### src/rtl/priority_irq_ctrl.sv
// Interrupt controller: sticky pending latches feeding a fixed-priority or
// round-robin arbiter that presents one grant at a time under a valid/ack handshake.
module priority_irq_ctrl #(
    parameter int unsigned N = 8,
    localparam int unsigned W = $clog2(N)
) (
    input  logic         clk,
    input  logic         rst_n,
    input  logic [N-1:0] req,
    input  logic [N-1:0] mask,
    input  logic         mode,
    input  logic         ack,
    output logic         valid,
    output logic [W-1:0] id,
    output logic [N-1:0] pending,
    output logic         any
);

    typedef enum logic {
        IDLE  = 1'b0,
        GRANT = 1'b1
    } state_t;

    state_t       state_q;
    state_t       state_d;
    logic [W-1:0] id_d;
    logic [W-1:0] last_q;
    logic [W-1:0] last_d;
    logic [N-1:0] pending_d;
    logic [N-1:0] clr;
    logic [N-1:0] elig;
    logic [W-1:0] sel_fix;
    logic [W-1:0] sel_rr;

    assign elig  = pending & ~mask;
    assign any   = |elig;
    assign valid = (state_q == GRANT);

    // Fixed priority: highest eligible index wins.
    always_comb begin
        sel_fix = '0;
        for (int unsigned i = 0; i < N; i++) begin
            if (elig[i[W-1:0]]) sel_fix = W'(i);
        end
    end

    // Round-robin: walk downward from last-1, wrapping 0 -> N-1; last itself is
    // visited at distance N, so it is chosen only when nothing else is eligible.
    always_comb begin
        int unsigned c;
        sel_rr = last_q;
        c      = 0;
        for (int unsigned k = N; k >= 1; k--) begin
            c = 32'(last_q) + N - k;
            if (c >= N) c = c - N;
            if (elig[c[W-1:0]]) sel_rr = W'(c);
        end
    end

    // Next state, grant capture, and pending update with set-over-clear priority.
    always_comb begin
        state_d = state_q;
        id_d    = id;
        last_d  = last_q;
        clr     = '0;
        case (state_q)
            IDLE: begin
                if (|elig) begin
                    state_d = GRANT;
                    id_d    = mode ? sel_rr : sel_fix;
                end
            end
            GRANT: begin
                if (ack) begin
                    state_d = IDLE;
                    clr[id] = 1'b1;
                    if (mode) last_d = id;
                end
            end
        endcase
        pending_d = (pending & ~clr) | req;
    end

    always_ff @(posedge clk or negedge rst_n) begin
        if (!rst_n) begin
            state_q <= IDLE;
            id      <= '0;
            last_q  <= '0;
            pending <= '0;
        end else begin
            state_q <= state_d;
            id      <= id_d;
            last_q  <= last_d;
            pending <= pending_d;
        end
    end

endmodule

### config.mk
export PLATFORM = asap7
export DESIGN_NAME = priority_irq_ctrl
export DESIGN_NICKNAME = d
export VERILOG_FILES = /design/src/rtl/priority_irq_ctrl.sv
export SDC_FILE = /design/constraint.sdc
export NUM_CORES = 1
export LEC_CHECK = 0
export BUFFER_PORTS_ARGS = -buffer_cell BUFx2_ASAP7_75t_R
export CORE_MARGIN = 1.2
export CORE_UTILIZATION = 57
export CORNER = TC
export CTS_CLUSTER_DIAMETER = 8
export DETAILED_ROUTE_END_ITERATION = 10
export MAX_ROUTING_LAYER = M5
export PLACE_DENSITY = 0.87
export RECOVER_POWER = 50
export SYNTH_ARGS = -nofsm -noshare
export SYNTH_HDL_FRONTEND = slang
export SYNTH_SLANG_ARGS = --single-unit
export TNS_END_PERCENT = 50
### constraint.sdc
# times in ps, capacitances in fF
create_clock -name clk -period 370 [get_ports clk]
set_clock_uncertainty 15 [all_clocks]
set_input_delay 74 -clock clk [delete_from_list [all_inputs] [get_ports clk]]
set_output_delay 74 -clock clk [all_outputs]
set_load 2 [all_outputs]
* After elaboration in Yosys (flattened, before gate mapping)
Index checks and enable logic that the tools add are counted.
Widths: inputs -> output; s select.
** Operators by class
- Add/sub/neg operators :: 17
- Order comparisons :: 18
- Mux-type cells :: 47
- Bitwise gates (word level) :: 6
- Reductions and logical operators :: 4
** Operators by type and width (number)
- $ge 32x4->1 const B :: 8
- $mux 3 :: 22
- $lt 3x4->1 const B :: 9
- $bmux 1 s3 :: 8
- $sub 3x1->3 const B :: 8
- $sub 5x3->6 const B :: 4
- $and 8x8->8 :: 2
- $mux 8 :: 2
- $not 8->8 :: 2
- $mux 1 :: 12
- $sub 5x2->6 const B :: 2
- $or 8x8->8 :: 1
- $reduce_or 8->1 :: 1
- $sub 5x1->6 const B :: 1
- $sub 5x4->6 const B :: 1
- $add 3x4->5 const B :: 1
- $demux 1 s3 :: 1
- $ge 3x1->1 const B :: 1
- $reduce_and 3->1 :: 1
- $mux 2 :: 1
- $pmux 1 s2 :: 1
- $reduce_and 2->1 :: 1
- $logic_and 1x1->1 :: 1
- $not 1->1 :: 1
** Word-level totals
- Register bits :: 15
- Output and inout port bits :: 13
- Logic and storage cells :: 96

* Logic depth before layout (Yosys ltp)
Gate-level depths: netlist of run 1.
- Depth in word-level cells :: 15
- Gate-level depth with buffers :: 10
- Depth with buffers taken out :: 8

* Worst setup path after synthesis of run 1
OpenSTA, ideal clock, no wires.
- Kind :: register -> register
- From :: register last_q[2]
- To :: register id[2]
- Setup time :: 28.3 ps
- Arrival time :: 304.6 ps
- Slack :: 22.1 ps
- Stages on the path, launching flop included :: 10
- Buffers on the path :: 1
- Path through :: DFFASRHQNx1 -> BUFx4f -> INVx2 -> XNOR2x2 -> OA31x2 -> AO21x2 -> OR3x1 -> AND2x2 -> AO221x1 -> AOI221x1
** On the way
- Cells in the longest elaborated chain, start to end :: 15
** Ends and longest elaborated chain
- start: declaration :: line 27 : logic [W-1:0] last_q;
- start signal: assignment :: line 93 : last_q <= last_d;
- $add 3x4->5 :: line 54 : c = 32'(last_q) + N - k;
- $sub 5x4->6 :: line 54
- $ge 32x4->1 or $sub 3x1->3 (tied branches) :: line 55 : if (c >= N) c = c - N;
- $mux 3 :: line 55
- $bmux 1 s3 :: line 56 : if (elig[c[W-1:0]]) sel_rr = W'(c);
- $mux 1 (implied by the code) :: line 56
- $mux 3 (7 in series) :: line 56
- $mux 3 (*) :: line 56
- $mux 3 (*) :: line 70 : id_d = mode ? sel_rr : sel_fix;
- end signal: assignment :: line 92 : id <= id_d;
- end: declaration :: line 14 : output logic [W-1:0] id,
Every way passes the cells marked *; elsewhere a longest branch is shown, timed or not. The select of a mux whose other input is x is not followed.
A chain may end at the register's enable or synchronous reset.

* Worst setup path after layout of run 1
- From :: register pending[6]
- To :: output any
** On the way
- Cells in the longest elaborated chain, start to end :: 2
** Ends and longest elaborated chain
- start: declaration :: line 15 : output logic [N-1:0] pending,
- start signal: assignment :: line 94 : pending <= pending_d;
- $and 8x8->8 :: line 35 : assign elig = pending & ~mask;
- $reduce_or 8->1 :: line 36 : assign any = |elig;
- end: declaration :: line 16 : output logic any
No other way between the ends.

==> run_results.csv, run 1 <==
group,metric,value,unit
finish,stdcell_area,29.4,µm²
clock_tree,clock_sinks,15,
timing,finalHoldViolations,0,
floorplan,core,39.2,µm²
critical_path,cpMostUsedCell,"BUFx3",
finish,drive_above_1_share,42.0,%
route,vias,2075,
finish,fin_nets,278,
critical_path,end_kind,"primary output",
finish,most-common-layout-cells,"BUFx2, BUFx3, INVx1",
place,preCtsSetupSlack,-8.79,ps
critical_path,crit_type,"reg2out",
timing,slew_viol_final,0,
critical_path,cp_max_fo,4,
min_path,hold_class,"in2async",
timing,rsz0062_at_grt,"yes",
place,place.port_buffers,32,
pwr,leakagePower,23.1,nW
clock_tree,clk_pin_slew,30,ps
floorplan,die_area,76.9,µm²
clock_tree,numCtsBuffers,3,
clock_tree,clk_latency,45,ps
global_routing,grt_max_degree,16,
timing,layout_setup_ws,3.37,ps
global_routing,grt_overflow,0,
global_routing,grt_pass1_wl,852,µm
critical_path,slowest_delay,64,ps
finish,multi_input_area,15.5,µm²
finish,synthToLayoutAreaGrowth,27.1,%
timing,setup_viol,0,
critical_path,cp.arrival,278,ps
place,place_area,27.9,µm²
timing,period_needed,367,ps
place,place.gp.congestion,0.566,
timing,slew_headroom,73.8,%
synthesis,synth_flop_cell,"DFFASRHQNx1",
floorplan,pin_count,33,
synthesis,synth-compound-area-share,29.6,%
route,first_pass_iters,2,
floorplan,num_rows,23,
route,ant_nets,0,
critical_path,critPathLaunchType,"flop",
finish,n_fill_cell,196,
clock_tree,cts_tree,"done",
run,cap_violations,0,
synthesis,synth_comb_area_leader,"simple AND/OR/NAND/NOR gates",
floorplan,die_y,8.77,µm
route,drtIter0Drc,59,
clock_tree,hold_buffers,0,
synthesis,avgSynthCellArea,0.121,µm²
synthesis,ys_seq_elements,15,
synthesis,ys.warnings.count,1,
route,vias_per_cell,6.85,
floorplan,die_x,8.77,µm
synthesis,synth-xor-area-share,4.23,%
route,wl_per_cell,1.86,µm
synthesis,synth_area,23.1,µm²
critical_path,critPathSlowestCell,"DFFASRHQNx1",
route,drc,0,
synthesis,synth.distinct_cells,39,
synthesis,async_flop_share,100,%
place,dp_hpwl,437,µm
timing,fmax,2730,MHz
pwr,irDropWorstVdd,6.80,mV
synthesis,synthAdderAreaFrac,0,%
finish,antenna_cells,0,
floorplan,initial_core_util,58.9,%
clock_tree,root_buffer,"BUFx2",
critical_path,path_cells,"BUFx3, OA22x2, AND3x1, INVx1, OR5x1, BUFx3",
critical_path,required,281,ps
route,routed_wl,564,µm
finish,register_area,5.69,µm²
timing,worstMarginPinSlew,83.7,ps
clock_tree,cts_buffer_depth,2,
timing,final.period_utilization,99.1,%
synthesis,seq_area_frac_synth,24.6,%
pwr,power.density,16900,nW/µm²
finish,final_common_cell,"BUFx2",
critical_path,reg2reg_setup_slack,6,ps
synthesis,synth_simple_gate_area_share,33.1,%
status,status,"complete, no violations",
clock_tree,cts_htree_levels,1,
global_routing,track_usage,11.1,%
global_routing,grt_pass1_vias,1855,
synthesis,synth_cells,191,
==> repair_timing <==
| action | in CTS | in global routing |
|---|---|---|
| gates resized for setup | 0 | 7 |
| pin swaps | 0 | 6 |
| endpoints found under the hold margin | 0 | 0 |
| setup buffers | 3 | 9 |
| setup endpoints to repair | 3 | 4 |
==> path summary, 6_finish.rpt <==
kind / depth (start not counted) / to / from
setup / recovery: 6 / any / pending[6]$_DFF_PN0_
hold / removal: 1 / pending[6]$_DFF_PN0_ / rst_n
setup reg to reg: 9 / id[2]$_DFFE_PN0P_ / last_q[1]$_DFFE_PN0P_
hold reg to reg: 1 / pending[1]$_DFF_PN0_ / pending[1]$_DFF_PN0_
max in group asynchronous: 1 / id[1]$_DFFE_PN0P_ / rst_n
min in group clk: 3 / pending[1]$_DFF_PN0_ / req[1]
==> layer usage <==
layer / vias up / global-route usage [%] / wire length [µm]
M6: 0 / - / 0
M1: 787 / - / -
M3: 127 / 18.6 / 305
M4: 21 / 2.72 / 46
M5: 0 / 2.33 / 19
M7: - / - / 0
M2: 1140 / 17.4 / 193
==> stage by stage <==
| step | total power, mW | utilization (%) | hold slack (ps) | TNS [ps] | cells |
|---|---|---|---|---|---|
| after floorplan | 0.377 | - | 37.8 | 0 | 205 |
| after global placement | 0.434 | 71.0 | 51.0 | -7.00 | 288 |
| after detailed placement | 0.438 | 71.0 | 51.8 | -14.9 | 288 |
| after CTS | 0.480 | 72.9 | 13.7 | 0 | 295 |
| after global routing | 0.511 | 74.9 | 13.0 | -10.8 | 303 |
| final | 0.495 | 74.9 | 13.4 | 0 | 303 |
==> flip-flops by register name (all words and copies together) (netlist names) <==
signal and flops:
pending 8, id 3, last_q 3, valid 1
==> worst max-delay path: cells and delay by family (launching register included) <==
kind	cells	cell delay, ps
compound gates	1	22
simple gates	2	83
flops	1	64
buf+inv	3	61
==> cell usage after synthesis, types with 2 or more instances <==
| master | number | area [µm²] |
|---|---|---|
| OAI21x1 | 3 | 0.350 |
| BUFx2 | 4 | 0.292 |
| AO22x1 | 4 | 0.525 |
| AOI21x1 | 3 | 0.350 |
| OAI22x1 | 2 | 0.292 |
| OR2x2 | 7 | 0.612 |
| OR3x1 | 17 | 1.49 |
| XNOR2x2 | 5 | 0.802 |
| OR4x1 | 5 | 0.510 |
| AOI22x1 | 2 | 0.292 |
| NOR3x1 | 4 | 0.642 |
| AND4x1 | 2 | 0.204 |
| INVx2 | 3 | 0.175 |
| BUFx6f | 2 | 0.292 |
| OA31x2 | 4 | 0.875 |
| AND3x1 | 12 | 1.05 |
| OA211x2 | 3 | 0.350 |
| OA21x2 | 12 | 1.22 |
| DFFASRHQNx1 | 15 | 5.69 |
| AND2x2 | 7 | 0.612 |
| AOI211x1 | 3 | 0.525 |
| INVx1 | 22 | 0.962 |
| AO21x1 | 15 | 1.31 |
| NOR2x1 | 12 | 1.05 |
| NAND2x1 | 9 | 0.787 |
==> final cells by class <==
| type | instances | share of cell area, % |
|---|---|---|
| Sequential cell | 15 | 19.4 |
| Timing Repair Buffer | 56 | 15.7 |
| Tie cell | 15 | 2.23 |
| Multi-Input combinational cell | 142 | 52.7 |
| Tap cell | 46 | 4.57 |
| Clock buffer | 4 | 1.44 |
| Inverter | 25 | 4.02 |
==> cells by family (layout without fill, tap and decap cells) <==
| family | Yosys count | count (layout) |
|---|---|---|
| AND/OR/NAND/NOR | 80 | 80 |
| AO/OA/AOI/OAI | 56 | 56 |
| buffers and inverters | 33 | 85 |
| flip-flops | 15 | 15 |
| XOR/XNOR | 6 | 6 |
| other | 1 | 15 |
==> power breakdown <==
| part | total [mW] | internal (mW) | switching, mW |
|---|---|---|---|
| Combinational | 0.377 | 0.193 | 0.184 |
| Sequential | 0.0818 | 0.0627 | 0.0190 |
| Clock | 0.0362 | 0.0196 | 0.0166 |
| Total | 0.495 | 0.275 | 0.220 |
Note: power is estimated with default switching activity, not from simulation.
==> inputs of run 2 (changes only) <==
--- a/constraint.sdc
+++ b/constraint.sdc
@@ -4,3 +4,3 @@
 set_input_delay 74 -clock clk [delete_from_list [all_inputs] [get_ports clk]]
 set_output_delay 74 -clock clk [all_outputs]
-set_load 2 [all_outputs]
+set_load 10 [all_outputs]
==> run 2 against run 1 <==
  * The flow now finishes with violations (setup timing)
  * Sequential power about the same
  * Utilization is 0.26 points lower
  * Routed wire length decreased by 2.7%
  * Total power is 4.3% higher
  * Non-clock buffer count down 2
  * Flip-flop and latch count unchanged
  * Register-to-register slack worse by 5 ps
  * Critical path type unchanged
  * Largest power group unchanged
  * Worst setup slack lost 4.9 ps
  * First-iteration DRC count is 5.1% higher
  * Clock-buffer cell count unchanged
  * Largest cell class unchanged
  * Critical path depth decreased by 1
==> run_results.csv, run 2 (synthesis gave the netlist of run 1 again) <==
group,metric,value,unit
clock_tree,clk_pin_slew,30,ps
pwr,leakagePower,23.0,nW
place,place_area,27.9,µm²
global_routing,track_usage,11.2,%
pwr,p_total,0.517,mW
pwr,irDropWorstVdd,6.70,mV
run,cap_violations,0,
critical_path,cp.arrival,283,ps
timing,finalHoldViolations,0,
critical_path,critPathTopFamily,"simple AND/OR/NAND/NOR gates",
route,routed_wl,549,µm
route,drc,0,
route,drtIter0Drc,62,
floorplan,die_x,8.77,µm
finish,most-common-layout-cells,"BUFx2, INVx1, BUFx3",
critical_path,reg2reg_setup_slack,0.6,ps
clock_tree,cts_tree,"done",
critical_path,slowest_delay,80,ps
finish,synthToLayoutAreaGrowth,26.7,%
place,preCtsSetupSlack,-8.79,ps
global_routing,grt_use_m4,2.83,%
clock_tree,cts_htree_levels,1,
finish,n_fill_cell,196,
place,dp.cells,288,
global_routing,grt_pass1_wl,862,µm
global_routing,grtUsagem3,19.3,%
finish,final_common_cell,"BUFx2",
floorplan,num_rows,23,
floorplan,die_y,8.77,µm
timing,setup_viol,1,
critical_path,path_cells,"OA22x2, AND3x1, INVx1, OR5x1, BUFx6f",
global_routing,grt_overflow,0,
finish,instances_no_fill,301,
critical_path,critPathSlowestCell,"DFFASRHQNx1",
finish,fin_nets,276,
timing,fmax,2690,MHz
clock_tree,cts_buffer_depth,2,
clock_tree,clk_latency,45,ps
place,place.gp.congestion,0.566,
finish,largest_reg_flops,8,
clock_tree,root_buffer,"BUFx2",
timing,rsz0062_at_grt,"yes",
route,vias,2011,
global_routing,gr-usage-m2,17.1,%
critical_path,required,281,ps
clock_tree,hold_buffers,0,
finish,largestRegisters,"pending (8), id (3), last_q (3)",
critical_path,critPathBufInv,2,
timing,fin_tns_setup,-1.53,ps
pwr,power.density,17600,nW/µm²
finish,final_core_util,74.6,%
min_path,hold_class,"in2async",
critical_path,cp_max_fo,4,
timing,slew_viol_final,0,
route,vias_per_cell,6.68,
finish,antenna_cells,0,
floorplan,initial_core_util,58.9,%
clock_tree,numCtsBuffers,3,
floorplan,die_area,76.9,µm²
status,violations,"setup timing",
global_routing,grt_max_degree,16,
status,status,"complete, but fails checks",
critical_path,critPathLaunchType,"flop",
clock_tree,clock_sinks,15,
finish,drive_above_1_share,41.2,%
timing,period_needed,372,ps
global_routing,grt_pass1_vias,1905,
timing,final.period_utilization,100,%
finish,regMostFlops,"pending",
finish,stdcell_area,29.3,µm²
floorplan,core,39.2,µm²
timing,worstMarginPinSlew,81.4,ps
global_routing,busiest_layer,"M3",
timing,slew_headroom,74.6,%
critical_path,end_kind,"primary output",
floorplan,pin_count,33,
route,wl_per_cell,1.82,µm
place,place.port_buffers,32,
critical_path,crit_type,"reg2out",
place,dp_hpwl,437,µm
route,ant_nets,0,
timing,fin_hold_ws,13.4,ps
route,first_pass_iters,3,
timing,layout_setup_ws,-1.53,ps
-- run 2: cell count changes in the layout (fill, tap and decap cells not counted) --
cell	delta
BUFx3	-4
BUFx4f	+1
BUFx6f	+1
INVx1	+1
INVx2	-1
-- run 2: area by class of cell --
class	count	area, µm²	area share [%]
inverters	25	1.17	3.98
repair buffers	54	4.53	15.5
multi-input cells	142	15.5	52.8
clock buffers	4	0.423	1.44
flip-flops and latches	15	5.69	19.4
well taps	46	1.34	4.58
tie cells	15	0.656	2.24
-- run 2: where the power goes --
group	internal, mW	switching [mW]	total, mW
clock	0.0196	0.0167	0.0363
combinational	0.191	0.207	0.399
sequential	0.0627	0.0188	0.0815
-- run 2: worst reg2reg max path: stages, from the launching register on --
cell and delay, ps:
DFFASRHQNx1 67, BUFx3 25, BUFx6f 23, OR3x1 33, OA211x2 37, OA21x2 24, AO21x2 31, OR3x1 30
AND2x2 19, AO221x1 31, AOI221x1 16
-- run 2: worst paths after layout --
| check | startpoint | to | cells after the start |
|---|---|---|---|
| worst min register to register | pending[1]$_DFF_PN0_ | pending[1]$_DFF_PN0_ | 1 |
| max in group asynchronous | rst_n | id[1]$_DFFE_PN0P_ | 1 |
| worst max register to register | last_q[0]$_DFFE_PN0P_ | id[2]$_DFFE_PN0P_ | 10 |
| worst min-delay path | rst_n | pending[6]$_DFF_PN0_ | 1 |
| worst max-delay path | pending[7]$_DFF_PN0_ | any | 5 |
| min in group clk | req[1] | pending[1]$_DFF_PN0_ | 3 |
-- run 2: metal layers --
| layer | routed length, µm | up-vias |
|---|---|---|
| M1 | - | 783 |
| M2 | 188 | 1090 |
| M3 | 300 | 121 |
| M4 | 43 | 17 |
| M5 | 17 | 0 |
| M6 | 0 | 0 |
| M7 | 0 | - |
-- run 2: timing repair --
action	4_1_cts	5_1_grt
pin swaps	0	3
setup buffers	6	3
setup endpoints to repair	4	4
gates resized for setup	3	4
gates cloned	0	0
==> inputs of run 3 (changes only) <==
PLACE_DENSITY = 0.92   (was 0.87)
SETUP_SLACK_MARGIN = 15.0   (was default)
==> run 3 against run 2 <==
  * The flow now finishes without violations
  * Utilization rose by 0.37 points
  * Flip-flop and latch count did not move
  * Die area did not move
  * Total power rose by 0.92%
  * Global-route usage rose by 0.092 points
  * Routed wire length fell by 4.0%
  * Sequential share of layout area fell by 0.096 points
  * Sequential power fell by 2%
  * Clock-buffer cell count did not move
  * Fmax rose by 3.3%
  * Clock power rose by 1%
  * Largest cell class unchanged
==> run_results.csv, run 3 (synthesis gave the netlist of run 1 again) <==
group,metric,value,unit
global_routing,track_usage,11.3,%
finish,drive_above_1_share,41.9,%
finish,largest_reg_flops,8,
critical_path,required,384,ps
critical_path,crit_type,"reg2reg",
critical_path,rr_endpoint,"id[1]$_DFFE_PN0P_",
timing,setup_viol,0,
run,cap_violations,0,
route,first_pass_iters,2,
place,place.gp.congestion,0.550,
finish,synthToLayoutAreaGrowth,27.3,%
route,wl_per_cell,1.73,µm
finish,final_core_util,75.0,%
route,vias_per_cell,6.64,
place,dp_hpwl,422,µm
status,status,"complete, no violations",
clock_tree,cts_buffer_depth,2,
place,place.port_buffers,32,
global_routing,grt_pass1_wl,870,µm
place,place_area,28.1,µm²
critical_path,cp_max_fo,6,
clock_tree,cts_tree,"done",
route,wl_m4,53,µm
finish,stdcell_area,29.4,µm²
timing,fin_hold_ws,13.7,ps
timing,slew_headroom,74.5,%
timing,final.period_utilization,97.3,%
timing,slew_viol_final,0,
place,preCtsSetupSlack,-4.14,ps
critical_path,critPathLaunchType,"flop",
finish,regMostFlops,"pending",
route,routed_wl,527,µm
route,drtIter0Drc,32,
finish,final_common_cell,"BUFx2",
critical_path,worstRegToRegCells,9,
clock_tree,numCtsBuffers,3,
clock_tree,clock_sinks,15,
route,vias,2019,
global_routing,grt_pass1_vias,1903,
global_routing,grt_overflow,0,
floorplan,core,39.2,µm²
timing,finalHoldViolations,0,
floorplan,pin_count,33,
floorplan,num_rows,23,
min_path,hold_class,"in2async",
critical_path,cp.arrival,374,ps
clock_tree,cts_htree_levels,1,
finish,largestRegisters,"pending (8), id (3), last_q (3)",
timing,layout_setup_ws,10.2,ps
clock_tree,clk_pin_slew,30,ps
timing,rsz0062_at_grt,"yes",
pwr,irDropWorstVdd,6.40,mV
critical_path,reg2reg_setup_slack,10,ps
finish,antenna_cells,0,
place,dp.cells,291,
route,drc,0,
pwr,leakagePower,23.1,nW
timing,worstMarginPinSlew,81.5,ps
finish,fin_nets,279,
route,dr_wl_m3,263,µm
floorplan,die_x,8.77,µm
route,ant_nets,0,
pwr,power.density,17700,nW/µm²
critical_path,worstReg2RegStart,"last_q[0]$_DFFE_PN0P_",
floorplan,die_area,76.9,µm²
critical_path,end_kind,"flop",
finish,most-common-layout-cells,"BUFx2, BUFx3, INVx1",
clock_tree,clk_latency,45,ps
route,drt-m2-wl,195,µm
floorplan,die_y,8.77,µm
clock_tree,root_buffer,"BUFx2",
timing,fin_tns_setup,0,ps
finish,n_fill_cell,186,
timing,fmax,2780,MHz
pwr,p_total,0.521,mW
global_routing,grt_max_degree,16,
finish,instances_no_fill,304,
timing,period_needed,360,ps
floorplan,initial_core_util,58.9,%
run 3: repair_timing:
item                                    CTS  global route
endpoints found under the setup margin    4             4
hold buffers                              0             0
endpoints found under the hold margin     0             0
resized for setup                         1             1
pin swaps                                 1             0
setup buffers                             6             3
run 3: where the power goes:
part           internal, mW  switching [mW]  leakage, nW
clock                0.0197          0.0170        0.512
sequential           0.0627          0.0171         3.00
combinational         0.198           0.207         19.6
total                 0.280           0.241         23.1
run 3: final cells by class:
type	instances	area (µm²)	share of cell area, %
Inverter	25	1.14	3.87
Tap cell	46	1.34	4.56
Tie cell	15	0.656	2.23
Sequential cell	15	5.69	19.3
Multi-Input combinational cell	142	15.5	52.6
Clock buffer	4	0.423	1.44
Timing Repair Buffer	57	4.71	16.0
run 3: per-layer routing:
| metal | share of wire (%) | vias to the layer above | GRT usage [%] |
|---|---|---|---|
| M7 | 0 | - | - |
| M6 | 0 | 0 | - |
| M5 | 2.8 | 0 | 2.06 |
| M4 | 10 | 17 | 2.40 |
| M3 | 50 | 144 | 18.1 |
| M2 | 37 | 1068 | 19.1 |
| M1 | - | 790 | - |
run 3: how the worst max path moves through the flow:
stage	startpoint	slack [ps]	cells past startpoint	end
final	last_q[0]$_DFFE_PN0P_	10	9	id[1]$_DFFE_PN0P_
after global routing	last_q[0]$_DFFE_PN0P_	3	9	id[1]$_DFFE_PN0P_
after CTS	last_q[0]$_DFFE_PN0P_	11	10	id[2]$_DFFE_PN0P_
after detailed placement	last_q[1]$_DFFE_PN0P_	-4	9	id[1]$_DFFE_PN0P_
after global placement	last_q[1]$_DFFE_PN0P_	1	9	id[1]$_DFFE_PN0P_
after floorplan	last_q[2]$_DFFE_PN0P_	22	9	id[2]$_DFFE_PN0P_
run 3: worst max-delay path, stage by stage, from the launching register on:
cell and delay (ps):
DFFASRHQNx1 65, BUFx6f 26, AND2x4 23, AO22x2 28, OR4x1 41, OA211x2 38
OR4x1 39, NAND3x1 18, AO21x1 21, OA31x2 28
